## src/rtl/fifo_pop_ctrl_pkg.sv

```systemverilog
// Shared definitions for the FIFO pop controller: controller state encoding
// and the default FIFO word width.
package fifo_pop_ctrl_pkg;

   localparam int DefaultDataWidth = 6;

   typedef enum logic [1:0] {
      IDLE  = 2'd0,
      RUN   = 2'd1,
      DRAIN = 2'd2,
      ERR   = 2'd3
   } state_e;

endpackage

```

## src/rtl/fifo_pop_ctrl_skid_buf2.sv

```systemverilog
// Two-entry in-order skid buffer that holds words popped from the FIFO until
// downstream accepts them. The flush input empties it without touching the data.
module skid_buf2 #(
   parameter int data_width = 6
) (
   input  logic                  clk,
   input  logic                  reset_L,
   input  logic                  flush,
   input  logic                  push,
   input  logic                  pop,
   input  logic [data_width-1:0] din,
   output logic [data_width-1:0] dout,
   output logic [1:0]            occ
);

   logic [data_width-1:0] head_q;
   logic [data_width-1:0] tail_q;
   logic [1:0]            occ_q;
   logic                  doPop;

   assign doPop = pop && (occ_q != 2'd0);
   assign dout  = head_q;
   assign occ   = occ_q;

   // Head always holds the oldest word; a pop shifts the tail forward.
   always_ff @(posedge clk or negedge reset_L) begin
      if (!reset_L) begin
         head_q <= '0;
         tail_q <= '0;
         occ_q  <= 2'd0;
      end else if (flush) begin
         occ_q <= 2'd0;
      end else begin
         case ({push, doPop})
            2'b10: begin
               if (occ_q == 2'd0) head_q <= din;
               else               tail_q <= din;
               if (occ_q != 2'd2) occ_q <= occ_q + 2'd1;
            end
            2'b01: begin
               head_q <= tail_q;
               occ_q  <= occ_q - 2'd1;
            end
            2'b11: begin
               if (occ_q == 2'd1) begin
                  head_q <= din;
               end else begin
                  head_q <= tail_q;
                  tail_q <= din;
               end
            end
            default: ;
         endcase
      end
   end

   overflowCheck: assert property (@(posedge clk) disable iff (!reset_L)
      !(push && !flush && !doPop && (occ_q == 2'd2)));

endmodule

```

## src/rtl/fifo_pop_ctrl.sv

```systemverilog
// FIFO pop controller: issues pop strobes to a FIFO, absorbs the one-cycle read
// latency in a 2-entry skid buffer and streams words out with valid/ready.
module fifo_pop_ctrl
   import fifo_pop_ctrl_pkg::*;
#(
   parameter int data_width = DefaultDataWidth,
   parameter int cnt_width  = 8
) (
   input  logic                  clk,
   input  logic                  reset_L,
   input  logic                  enable,
   input  logic                  fifo_empty,
   input  logic                  fifo_error,
   input  logic [data_width-1:0] fifo_data,
   output logic                  fifo_rd_enable,
   input  logic                  ready_in,
   output logic                  valid_out,
   output logic [data_width-1:0] data_out,
   output logic                  busy,
   output logic                  error_out,
   output logic [cnt_width-1:0]  word_count
);

   state_e                state_q;
   state_e                state_d;
   logic                  inflight_q;
   logic [cnt_width-1:0]  count_q;
   logic [cnt_width-1:0]  count_d;
   logic [1:0]            occ;
   logic [data_width-1:0] headWord;
   logic                  pop;
   logic                  flush;
   logic [2:0]            pending;

   // Words already committed to the buffer after this edge; keeping it below two
   // guarantees the word returned next cycle always has a free slot.
   assign pending        = {1'b0, occ} + {2'b00, inflight_q} - {2'b00, pop};
   assign fifo_rd_enable = (state_q == RUN) && !fifo_empty && (pending < 3'd2);

   assign flush      = (state_q == ERR);
   assign valid_out  = (occ != 2'd0) && !flush;
   assign pop        = valid_out && ready_in;
   assign data_out   = valid_out ? headWord : '0;
   assign busy       = (state_q == RUN) || (state_q == DRAIN);
   assign error_out  = flush;
   assign word_count = count_q;
   assign count_d    = count_q + {{(cnt_width-1){1'b0}}, pop};

   skid_buf2 #(
      .data_width(data_width)
   ) uBuf (
      .clk     (clk),
      .reset_L (reset_L),
      .flush   (flush),
      .push    (inflight_q),
      .pop     (pop),
      .din     (fifo_data),
      .dout    (headWord),
      .occ     (occ)
   );

   always_comb begin
      state_d = state_q;
      if (fifo_error) begin
         state_d = ERR;
      end else begin
         case (state_q)
            IDLE:    if (enable) state_d = RUN;
            RUN:     if (!enable) state_d = DRAIN;
            DRAIN: begin
               if (enable)                               state_d = RUN;
               else if (!inflight_q && (occ == 2'd0))    state_d = IDLE;
            end
            ERR:     state_d = ERR;
            default: state_d = IDLE;
         endcase
      end
   end

   always_ff @(posedge clk or negedge reset_L) begin
      if (!reset_L) begin
         state_q    <= IDLE;
         inflight_q <= 1'b0;
         count_q    <= '0;
      end else begin
         state_q    <= state_d;
         inflight_q <= fifo_rd_enable;
         count_q    <= count_d;
      end
   end

endmodule

```

## config.mk

```make
export PLATFORM = ihp-sg13g2
export DESIGN_NAME = fifo_pop_ctrl
export DESIGN_NICKNAME = d
export VERILOG_FILES = /design/src/rtl/fifo_pop_ctrl_pkg.sv /design/src/rtl/fifo_pop_ctrl_skid_buf2.sv /design/src/rtl/fifo_pop_ctrl.sv
export SDC_FILE = /design/constraint.sdc
export NUM_CORES = 1
export LEC_CHECK = 0
export BUFFER_PORTS_ARGS = -buffer_cell sg13g2_buf_2
export CORE_MARGIN = 20
export CORE_UTILIZATION = 48
export CTS_CLUSTER_SIZE = 6
export DETAILED_ROUTE_END_ITERATION = 16
export PLACE_DENSITY = 0.81
export SYNTH_ARGS = -nofsm -noshare
export SYNTH_HDL_FRONTEND = slang
export SYNTH_HIERARCHICAL = 1
export SYNTH_SLANG_ARGS = --single-unit
```

## constraint.sdc

```tcl
create_clock -name clk -period 1.35 [get_ports clk]
set_clock_uncertainty 0.15 [all_clocks]
set_input_delay 0.2025 -clock clk [delete_from_list [all_inputs] [get_ports clk]]
set_output_delay 0.2025 -clock clk [all_outputs]
set_load 0.01 [all_outputs]
```

## Word level (Yosys, flattened, before mapping)

Cells that the tools add are included.

- Logic and storage cells: 64
- Bits in latches: 0
- Flip-flop bits (word level): 25
- Memory bits (writable): 0
- Memory bits (read-only): 0
- Memories: 0

- Muxes and demuxes: 16
- Reduce and logical (&&, ||, !) cells: 20
- Equality and inequality tests: 15
- $mul: 0
- Bitwise operators: 1
- Add/subtract/negate cells: 5
- Shift-type cells: 0
- Divide/modulo/power cells: 0
- Order comparisons: 1

Operators with widths:

| operator | number |
|---|---|
| 6-bit two-way mux | 5 |
| 6-bit case mux with 3 select lines | 1 |
| 2-bit two-way mux | 7 |
| 6-bit case mux with 2 select lines | 1 |
| 8-bit by 1-bit adder with 8-bit output | 1 |
| 2-bit equality test (second input constant) | 4 |
| 2-bit != test (second input constant) | 4 |
| 2-bit case mux with 4 select lines | 1 |
| 2-bit by 1-bit equality test with 1-bit output (second input constant) | 3 |
| 1-bit logical AND | 6 |
| 3-bit != test (second input constant) | 2 |
| 3-bit AND reduction | 2 |
| 3-bit nonzero test | 2 |
| 2-bit logical NOT | 2 |
| 4-bit by 3-bit != test with 1-bit output (second input constant) | 1 |
| 2-bit case mux with 2 select lines | 1 |
| 4-bit AND reduction | 1 |
| 2-bit nonzero test | 2 |
| 2-bit by 1-bit adder with 3-bit output | 1 |
| 1-bit logical NOT | 3 |
| 3-bit by 2-bit < comparator with 1-bit output (second input constant) | 1 |
| 3-bit by 2-bit != test with 1-bit output (second input constant) | 1 |
| 3-bit by 1-bit subtractor with 3-bit output | 1 |
| 2-bit by 1-bit adder with 2-bit output (second input constant) | 1 |
| other kinds (4) | 4 |

## Depth between registers and ports, before layout

Gate-level depths: netlist (run 1).

- Depth in word-level cells: 8
- Mapped depth: 7

## By module

Netlist (run 1), hierarchy kept.

Modules (own cells, without submodules):

| module | cells an instance | seq. area each (sq um) | area an instance (sq um) | times used |
|---|---|---|---|---|
| skid_buf2 | 56 | 685.8 | 1253.8 | 1 |
| fifo_pop_ctrl | 55 | 538.9 | 1001.5 | 1 |

## Least setup slack after synthesis (run 1)

No wires, ideal clock.

- Path type: flip-flop to flip-flop
- From: reg state_q[1]
- To: reg uBuf.head_q[0] (netlist: uBuf/dout[0])
- Clock period less this slack: 1.288 ns
- Data required time: 1.078 ns
- Stages on the path, launching flop included: 7
- Arrival time: 1.017 ns
- Path slack: 0.062 ns
- Library setup time: 0.122 ns
- Path buffers: 1
- Cells stage by stage: dfrbpq_1 > and2_1 > buf_4 > nor3_2 > o21ai_1 > a21oi_2 > mux2_1

- Longest elaborated chain between the ends: 8
- Elaborated cells between the ends (all ways): 13
- Classes of those cells: eq/ne: 5; mux: 1; bitwise: 1; reduce/logical: 6

RTL lines:

| item | RTL line | text |
|---|---|---|
| start: declaration | fifo_pop_ctrl.sv:24 | `state_e state_q;` |
| start signal: assignment | fifo_pop_ctrl.sv:86 | `state_q <= state_d;` |
| 2-bit equality test * | fifo_pop_ctrl.sv:40 | `assign flush = (state_q == ERR);` |
| via error_out | fifo_pop_ctrl.sv:20 | `output logic error_out,` |
| 1-bit logical NOT * | fifo_pop_ctrl.sv:41 | `assign valid_out = (occ != 2'd0) && !flush;` |
| 1-bit logical AND * | fifo_pop_ctrl.sv:41 |  |
| 1-bit logical AND * | fifo_pop_ctrl.sv:42 | `assign pop = valid_out && ready_in;` |
| via pop | fifo_pop_ctrl.sv:31 | `logic pop;` |
| 1-bit logical AND * | fifo_pop_ctrl_skid_buf2.sv:21 | `assign doPop = pop && (occ_q != 2'd0);` |
| 2-bit equality test / 2-bit by 1-bit equality test with 1-bit output (equally long branches) | fifo_pop_ctrl_skid_buf2.sv:34 | `case ({push, doPop})` |
| 2-bit != test (no source line) / 3-bit nonzero test (equally long branches) | - |  |
| 3-bit AND reduction (no source line) | - |  |
| end signal: assignment | fifo_pop_ctrl_skid_buf2.sv:36 | `if (occ_q == 2'd0) head_q <= din;` |
| end signal: assignment | fifo_pop_ctrl_skid_buf2.sv:41 | `head_q <= tail_q;` |
| end signal: assignment | fifo_pop_ctrl_skid_buf2.sv:46 | `head_q <= din;` |
| end: declaration | fifo_pop_ctrl_skid_buf2.sv:16 | `logic [data_width-1:0] head_q;` |

The timed path passes the listed nets; every way through them passes the cells marked *.
A chain may end at the register's enable or synchronous reset.

## Worst setup path in the final report (run 1)

- From: reg state_q[1]
- To: reg uBuf.tail_q[1]

- Longest elaborated chain between the ends: 8
- Elaborated cells between the ends (all ways): 13
- Classes of those cells: eq/ne: 5; mux: 1; bitwise: 1; reduce/logical: 6

RTL lines:

| item | RTL line | text |
|---|---|---|
| 2-bit equality test * | fifo_pop_ctrl.sv:40 |  |
| 1-bit logical NOT * | fifo_pop_ctrl.sv:41 |  |
| 1-bit logical AND * | fifo_pop_ctrl.sv:41 |  |
| 1-bit logical AND * | fifo_pop_ctrl.sv:42 |  |
| via pop | fifo_pop_ctrl.sv:31 |  |
| 1-bit logical AND * | fifo_pop_ctrl_skid_buf2.sv:21 |  |
| 2-bit equality test | fifo_pop_ctrl_skid_buf2.sv:34 |  |
| 2-bit != test (no source line) / 2-bit nonzero test (equally long branches) | - |  |
| 4-bit AND reduction (no source line) | - |  |
| end signal: assignment | fifo_pop_ctrl_skid_buf2.sv:37 | `else tail_q <= din;` |
| end signal: assignment | fifo_pop_ctrl_skid_buf2.sv:49 | `tail_q <= din;` |
| end: declaration | fifo_pop_ctrl_skid_buf2.sv:17 | `logic [data_width-1:0] tail_q;` |

Marks and branches as above.

==> results of run 1 <==
[routing by layer]
metal	share of wire, %	up-vias	track usage [%]	wire length [um]
Metal1	-	516	-	-
Metal2	58	446	12.1	2360
Metal4	1.6	0	0	66
Metal3	40	19	6.93	1620
Metal5	0	-	0	0
[power groups by stage]
stage | combinational (mW) | sequential [mW] | clock [mW]
after floorplan | 0.0200 | 1.04 | 0
after global placement | 0.0512 | 1.04 | 0
after detailed placement | 0.0530 | 1.04 | 0
final | 0.0553 | 1.02 | 0.235
after global routing | 0.0611 | 1.02 | 0.261
after CTS | 0.0552 | 1.02 | 0.236
[kinds of logic after synthesis]
| kind of cell | Yosys count | synth area share [%] |
|---|---|---|
| mux | 18 | 14.5 |
| buf+inv | 7 | 3.46 |
| xor+xnor | 9 | 5.79 |
| compound gates | 13 | 5.63 |
| simple gates | 39 | 16.3 |
| flops | 25 | 54.3 |
[worst max-delay path, cell delays in order, from the launching register on]
cell and delay [ns]:
dfrbpq_2 0.22, and2_2 0.13, nor3_2 0.19, nor2b_1 0.08
o21ai_1 0.11, buf_4 0.15, mux2_1 0.17
[area by class of cell]
type	count	share of cell area, %
Sequential cell	25	44.8
Inverter	3	0.594
Clock inverter	3	0.594
Clock buffer	5	1.65
Timing Repair Buffer	52	17.0
Multi-Input combinational cell	79	35.4
[state kept, by name (all words and copies together), names as in the netlist]
signal / cells
inflight_q: 1
state_q: 2
uBuf/dout: 6
uBuf/occ: 2
uBuf/tail_q: 6
word_count: 8
[timing repair]
action,4_1_cts,5_1_grt
setup buffers,0,9
hold buffers,1,0
endpoints found under the hold margin,1,0
gates resized for setup,4,6
pin swaps,0,3
gates cloned,0,0
endpoints found under the setup margin,20,20
[cell usage after synthesis (all sizes together) (3+ instances only)]
library cell / instances / area (um^2)
buf: 4 / 61.7
nor2: 4 / 29.0
nand2: 4 / 29.0
o21ai: 6 / 54.4
nand3: 4 / 36.3
xor2: 3 / 43.5
nor3: 6 / 68.9
mux2: 18 / 327
inv: 3 / 16.3
xnor2: 6 / 87.1
dfrbpq: 25 / 1220
nor2b: 5 / 45.4
and2: 8 / 72.6
nand2b: 3 / 27.2
a21oi: 6 / 59.9
[through the flow]
stage	hold slack, ns	utilization (%)	instance area (um^2)
6_report	0.0313	62.8	2750
5_1_grt	0.0167	62.8	2750
2_1_floorplan	0.136	-	2260
3_5_place_dp	0.122	58.4	2560
4_1_cts	0.0322	60.4	2650
3_3_place_gp	0.120	58.4	2560
[worst max-delay path by stage]
stage	start	endpoint	slack, ns	depth (start not counted)
finish	state_q[1]$_DFFE_PN0P_	uBuf/tail_q[1]$_DFFE_PN0P_	0.03	6
global route	state_q[1]$_DFFE_PN0P_	fifo_rd_enable	-0.03	5
CTS	uBuf/occ[1]$_DFFE_PN0P_	fifo_rd_enable	0.005	5
detailed placement	state_q[0]$_DFFE_PN0P_	uBuf/dout[2]$_DFFE_PN0P_	-0.002	5
global placement	state_q[1]$_DFFE_PN0P_	uBuf/dout[3]$_DFFE_PN0P_	0.09	6
floorplan	state_q[1]$_DFFE_PN0P_	uBuf/dout[0]$_DFFE_PN0P_	0.06	6
==> summary.txt, run 1 <==
Timing
  – RSZ-0062 raised after global routing: true
  – Crit share post-route: 98.1%
  – Setup Viol. Count Final: 0
  – Setup TNS: 0 ns
  – Pins over their fanout limit: 0
  – Max_slew headroom: slightly above 90%
  – Fin crit period: 1.32 ns
  – FMAX: approximately 760 MHz
  – Final worst setup slack: 0.0260 ns
  – Final Max Slew Viols: 0
  – Final hold viol count: 0
  – Measured slew at the worst slew-check pin: 0.204 ns

Placed design
  – Routability cong.: roughly 0.52
  – Dpl ws: -0.00150 ns
  – Placed Instances: 149
  – Half-perimeter wire length after placement: 3030 um
  – I/O Buffers: 29

Logic synthesis
  – Synth warn: 4
  – Syn_nets: 123
  – Top_reg_cell synth: dfrbpq_1
  – Netlist cell types: 24
  – Netlist Area Pre-Place: 2260 um^2
  – Mapped Cells: 111
  – Seq cells post-synth: 25
  – Sequential share of the synthesized area: 54.3%
  – Mapped Avg Cell Area: 20.3 um^2

Critical path
  – Worst r2r path cells: 6
  – Crit end category: flop
  – CP startpoint kind: flop
  – Worst reg2reg setup slack: approximately 0.026 ns
  – CP max FO: 7
  – R2r startpoint: state_q[1]$_DFFE_PN0P_
  – Worst setup path category: reg -> reg
  – Crit path DAT: 1.27 ns
  – CP required: 1.29 ns
  – Worst reg2reg endpoint: uBuf/tail_q[1]$_DFFE_PN0P_

Layout
  – Final Non-Filler Cells: about 170
  – Most frequent cells in the layout: buf_2 (37), dfrbpq_1 (22), mux2_1 (18)
  – Share of layout cells above drive strength 1: 29.9%
  – Sequential cell area: ~1200 um^2
  – Multi-input logic area: 973 um^2
  – Most common cell after layout, fill and taps aside: buf_2
  – Fill cell count: 209
  – Area growth, synth to finish: 21.9%
  – Ant. Diodes: 0
  – Fin nets: roughly 180

CTS
  – CTS tree: done
  – Total CTS buffers: 5
  – CTS root buf: buf_2
  – Clock sinks: 25
  – Clk slew on worst S/H paths: 0.08 ns
  – CTS H-tree depth: 2
  – Worst skew pair latency: 0.21 ns
  – Clock Tree Buf Depth: 2

Pwr
  – Power share of the sequential group: 77.9%
  – Clock group share of total power: approximately 18%
  – Switching power total: 0.190 mW
  – PD cells: 477 nW/um^2
  – Total power: 1.31 mW
  – Switching Share: 14.5%
  – Comb pwr share: 4.2%
  – Static Leakage: about 120 nW
  – IR drop worst, VDD: 2.76 mV
  – Int Pwr: approximately 1.1 mW

Floorplan
  – Site row count: 17
  – Tapcell Cnt: 0
  – Die Ht: 109 um
  – Die area: 11,800 um^2
  – Core area: around 4400 um^2
  – Chip Width: 109 um
  – Starting Density: 51.5%
  – Top Ports: 30

Status
  – Status: finished, final reports clean

Routing
  – Via-to-Cell Ratio: a little under 6
  – Initial DRC count: 40
  – Pre-antenna DRT Iters: 4
  – Final WL: 4050 um
  – Antenna Nets Post-Route: 0
  – # DRC: 0
  – Vias: 981
  – Routed length per instance: approximately 24 um

Hold path
  – Worst Hold Launch: fifo_error
  – Hold path depth: 2
  – Hold Crit Class: in -> reg
  – Hold Crit Endpoint: state_q[0]$_DFFE_PN0P_

Global routing
  – GRT Overall Usage: under 10%
  – First-pass GRT wire length: 6030 um
  – Grt total ovfl: 0
  – Largest net degree at the start of global routing: 9
  – Vias in the first global route: a little over 900
  – Antenna violations before repair: 0

Flow run
  – MaxCap Viol Count: 0
Note: power is estimated with default switching activity, not from simulation.
==> inputs of run 2 (changes only) <==
--- a/config.mk
+++ b/config.mk
@@ -5,12 +5,12 @@
 export SDC_FILE = /design/constraint.sdc
 export NUM_CORES = 1
 export LEC_CHECK = 0
-export BUFFER_PORTS_ARGS = -buffer_cell sg13g2_buf_2
 export CORE_MARGIN = 20
-export CORE_UTILIZATION = 48
+export CORE_UTILIZATION = 54
 export CTS_CLUSTER_SIZE = 6
 export DETAILED_ROUTE_END_ITERATION = 16
-export PLACE_DENSITY = 0.81
+export DONT_BUFFER_PORTS = 1
+export PLACE_DENSITY = 0.8
 export SYNTH_ARGS = -nofsm -noshare
 export SYNTH_HDL_FRONTEND = slang
 export SYNTH_HIERARCHICAL = 1
==> summary.txt, run 2 (synthesis gave the netlist of run 1 again) <==
Layout
  – Most common cell after layout, fill and taps aside: dfrbpq_1 (was buf_2)
  – Ant. Diodes: 0 (unchanged)
  – Multi-input logic area: 996 um^2 (was 973 um^2)
  – Sequential cell area: 1230 um^2 (about the same)
  – Fin nets: 164 (was 178)
  – Fill cell count: 152 (was 209)
  – Most frequent cells in the layout: dfrbpq_1 (23), mux2_1 (18), buf_1 (17) (was buf_2 (37), dfrbpq_1 (22), mux2_1 (18))
  – Final instance area: 2740 um^2 (was 2750 um^2)
  – Share of layout cells above drive strength 1: 19.0% (was 29.9%)
  – Area growth, synth to finish: 21.3% (was 21.9%)
  – Final Non-Filler Cells: 153 (was 167)
  – Max FFs per register: 8 (unchanged)

CTS
  – Clock Tree Buf Depth: 2 (unchanged)
  – CTS tree: done (unchanged)
  – CTS H-tree depth: 2 (unchanged)
  – Worst skew pair latency: 0.21 ns (about the same)
  – Clk slew on worst S/H paths: 0.08 ns (about the same)
  – CTS root buf: buf_2 (unchanged)
  – Clock sinks: 25 (unchanged)
  – Total CTS buffers: 5 (unchanged)

Critical path
  – Slowest CP cell: dfrbpq_1 (was dfrbpq_2)
  – Worst setup path category: reg -> out (was reg -> reg)
  – Worst reg2reg setup slack: -0.01 ns (was 0.03 ns)
  – CP required: 1.00 ns (was 1.29 ns)
  – Cell type group with the largest total delay on the critical path: simple AND/OR/NAND/NOR gates (unchanged)
  – Critical path, cell by cell: buf_2 > nand3_1 > a21oi_2 > nor3_2 > nor4_2 > buf_2 (was and2_2 > nor3_2 > nor2b_1 > o21ai_1 > buf_4 > mux2_1)
  – CP startpoint kind: flop (unchanged)
  – Largest stage delay on the critical path: 0.23 ns (was 0.22 ns)
  – Total stage count of the critical path: 6 (unchanged)
  – Buf/Inv on CP: 2 (was 1)
  – Worst r2r path cells: 5 (was 6)
  – Crit path DAT: 1.04 ns (was 1.27 ns)
  – R2r startpoint: state_q[1]$_DFFE_PN0P_ (unchanged)
  – Worst reg2reg endpoint: state_q[0]$_DFFE_PN0P_ (was uBuf/tail_q[1]$_DFFE_PN0P_)
  – Crit path top cell by count: buf_2
  – CP max FO: 3 (was 7)
  – Crit end category: output port (was flop)

Global routing
  – First-pass GRT wire length: 5980 um (was 6030 um)
  – Largest net degree at the start of global routing: 26 (was 9)
  – Vias in the first global route: 912 (was 934)
  – Antenna violations before repair: 0 (unchanged)
  – GRT Overall Usage: 5.18% (was 4.59%)
  – Grt total ovfl: 0 (unchanged)

Floorplan
  – Starting Density: 58.0% (was 51.5%)
  – Die Ht: 105 um (was 109 um)
  – Site row count: 16 (was 17)
  – Chip Width: 105 um (was 109 um)
  – Die area: 10,900 um^2 (was 11,800 um^2)
  – Top Ports: 30 (unchanged)
  – Tapcell Cnt: 0 (unchanged)
  – Core area: 3890 um^2 (was 4380 um^2)

Timing
  – Final hold viol count: 0 (unchanged)
  – Max_slew headroom: 90.4% (was 91.9%)
  – Final worst setup slack: -0.0423 ns (was 0.0260 ns)
  – Crit share post-route: 103% (was 98.1%)
  – Measured slew at the worst slew-check pin: 0.241 ns (was 0.204 ns)
  – Setup TNS: -0.0883 ns (was 0 ns)
  – Setup Viol. Count Final: 6 (was 0)
  – FMAX: 718 MHz (was 755 MHz)
  – Pins over their fanout limit: 0 (unchanged)
  – Final Max Slew Viols: 0 (unchanged)
  – Fin crit period: 1.39 ns (was 1.32 ns)
  – RSZ-0062 raised after global routing: true (unchanged)

Hold path
  – Hold Crit Class: in -> reg (unchanged)
  – Worst Hold Launch: ready_in (was fifo_error)
  – Hold path depth: 3 (was 2)
  – Hold Crit Endpoint: word_count[3]$_DFF_PN0_ (was state_q[0]$_DFFE_PN0P_)

Routing
  – # DRC: 0 (unchanged)
  – Final WL: 4470 um (was 4050 um)
  – Via-to-Cell Ratio: 6.29 (was 5.87)
  – Vias: 962 (was 981)
  – Antenna Nets Post-Route: 0 (unchanged)
  – Initial DRC count: 45 (was 40)
  – Routed length per instance: 29.2 um (was 24.2 um)
  – Pre-antenna DRT Iters: 4 (unchanged)

Pwr
  – Static Leakage: 95.5 nW (was 121 nW)
  – IR drop worst, VDD: 2.92 mV (was 2.76 mV)
  – Total power: 1.32 mW (was 1.31 mW)
  – PD cells: 481 nW/um^2 (was 477 nW/um^2)

Placed design
  – Post-DP Area: 2300 um^2 (was 2560 um^2)
  – I/O Buffers: 0 (was 29)
  – Half-perimeter wire length after placement: 2890 um (was 3030 um)
  – Placed Instances: 121 (was 149)
  – Dpl ws: 0.0470 ns (was -0.00150 ns)
  – Routability cong.: 0.513 (was 0.523)

Flow run
  – MaxCap Viol Count: 0 (unchanged)

Status
  – Violated checks: negative setup slack
  – Status: complete, but fails checks (was finished, final reports clean)
## run 2: final cells by class
class | count | area share, %
Clock buffer | 5 | 1.66
Sequential cell | 25 | 44.9
Multi-Input combinational cell | 79 | 36.4
Timing Repair Buffer | 38 | 15.8
Clock inverter | 3 | 0.597
Inverter | 3 | 0.597
## run 2: worst max path at each step
stage / start / endpoint / slack, ns
6_report: state_q[1]$_DFFE_PN0P_ / fifo_rd_enable / -0.04
5_1_grt: state_q[1]$_DFFE_PN0P_ / fifo_rd_enable / -0.1
4_1_cts: state_q[0]$_DFFE_PN0P_ / fifo_rd_enable / 0.008
3_5_place_dp: state_q[0]$_DFFE_PN0P_ / uBuf/dout[1]$_DFFE_PN0P_ / 0.05
3_3_place_gp: state_q[0]$_DFFE_PN0P_ / uBuf/dout[2]$_DFFE_PN0P_ / 0.08
2_1_floorplan: state_q[1]$_DFFE_PN0P_ / uBuf/dout[0]$_DFFE_PN0P_ / 0.06
## run 2: power by group
| group | total, mW | internal (mW) | switching [mW] |
|---|---|---|---|
| logic | 0.0540 | 0.0341 | 0.0199 |
| clock network | 0.237 | 0.0811 | 0.156 |
| registers | 1.02 | 1.01 | 0.0149 |
| total | 1.32 | 1.12 | 0.191 |
## run 2: worst reg2reg max path: stages (launching register included)
cell,delay [ns]
dfrbpq_1,0.22
and2_1,0.11
buf_4,0.12
buf_2,0.10
or3_2,0.16
dlygate4sd3_1,0.39
## run 2: stage by stage
stage	hold slack (ns)	util, %
after global placement	0.158	59.0
after floorplan	0.136	-
after global routing	0.0167	70.3
after CTS	0.0215	66.1
after detailed placement	0.162	59.0
final	0.0285	70.3
## run 2: metal layers
metal,GRT usage [%],up-vias,wire [um]
Metal3,7.97,23,1890
Metal2,13.5,454,2450
Metal4,0,0,132
Metal5,0,-,0
Metal1,-,485,-
## run 2: what timing repair did
| item | CTS | global route |
|---|---|---|
| pin swaps | 0 | 6 |
| endpoints found under the setup margin | 8 | 14 |
| setup buffers | 2 | 6 |
| hold buffers | 11 | 0 |
| resized for setup | 7 | 15 |
| hold endpoints to repair | 34 | 0 |
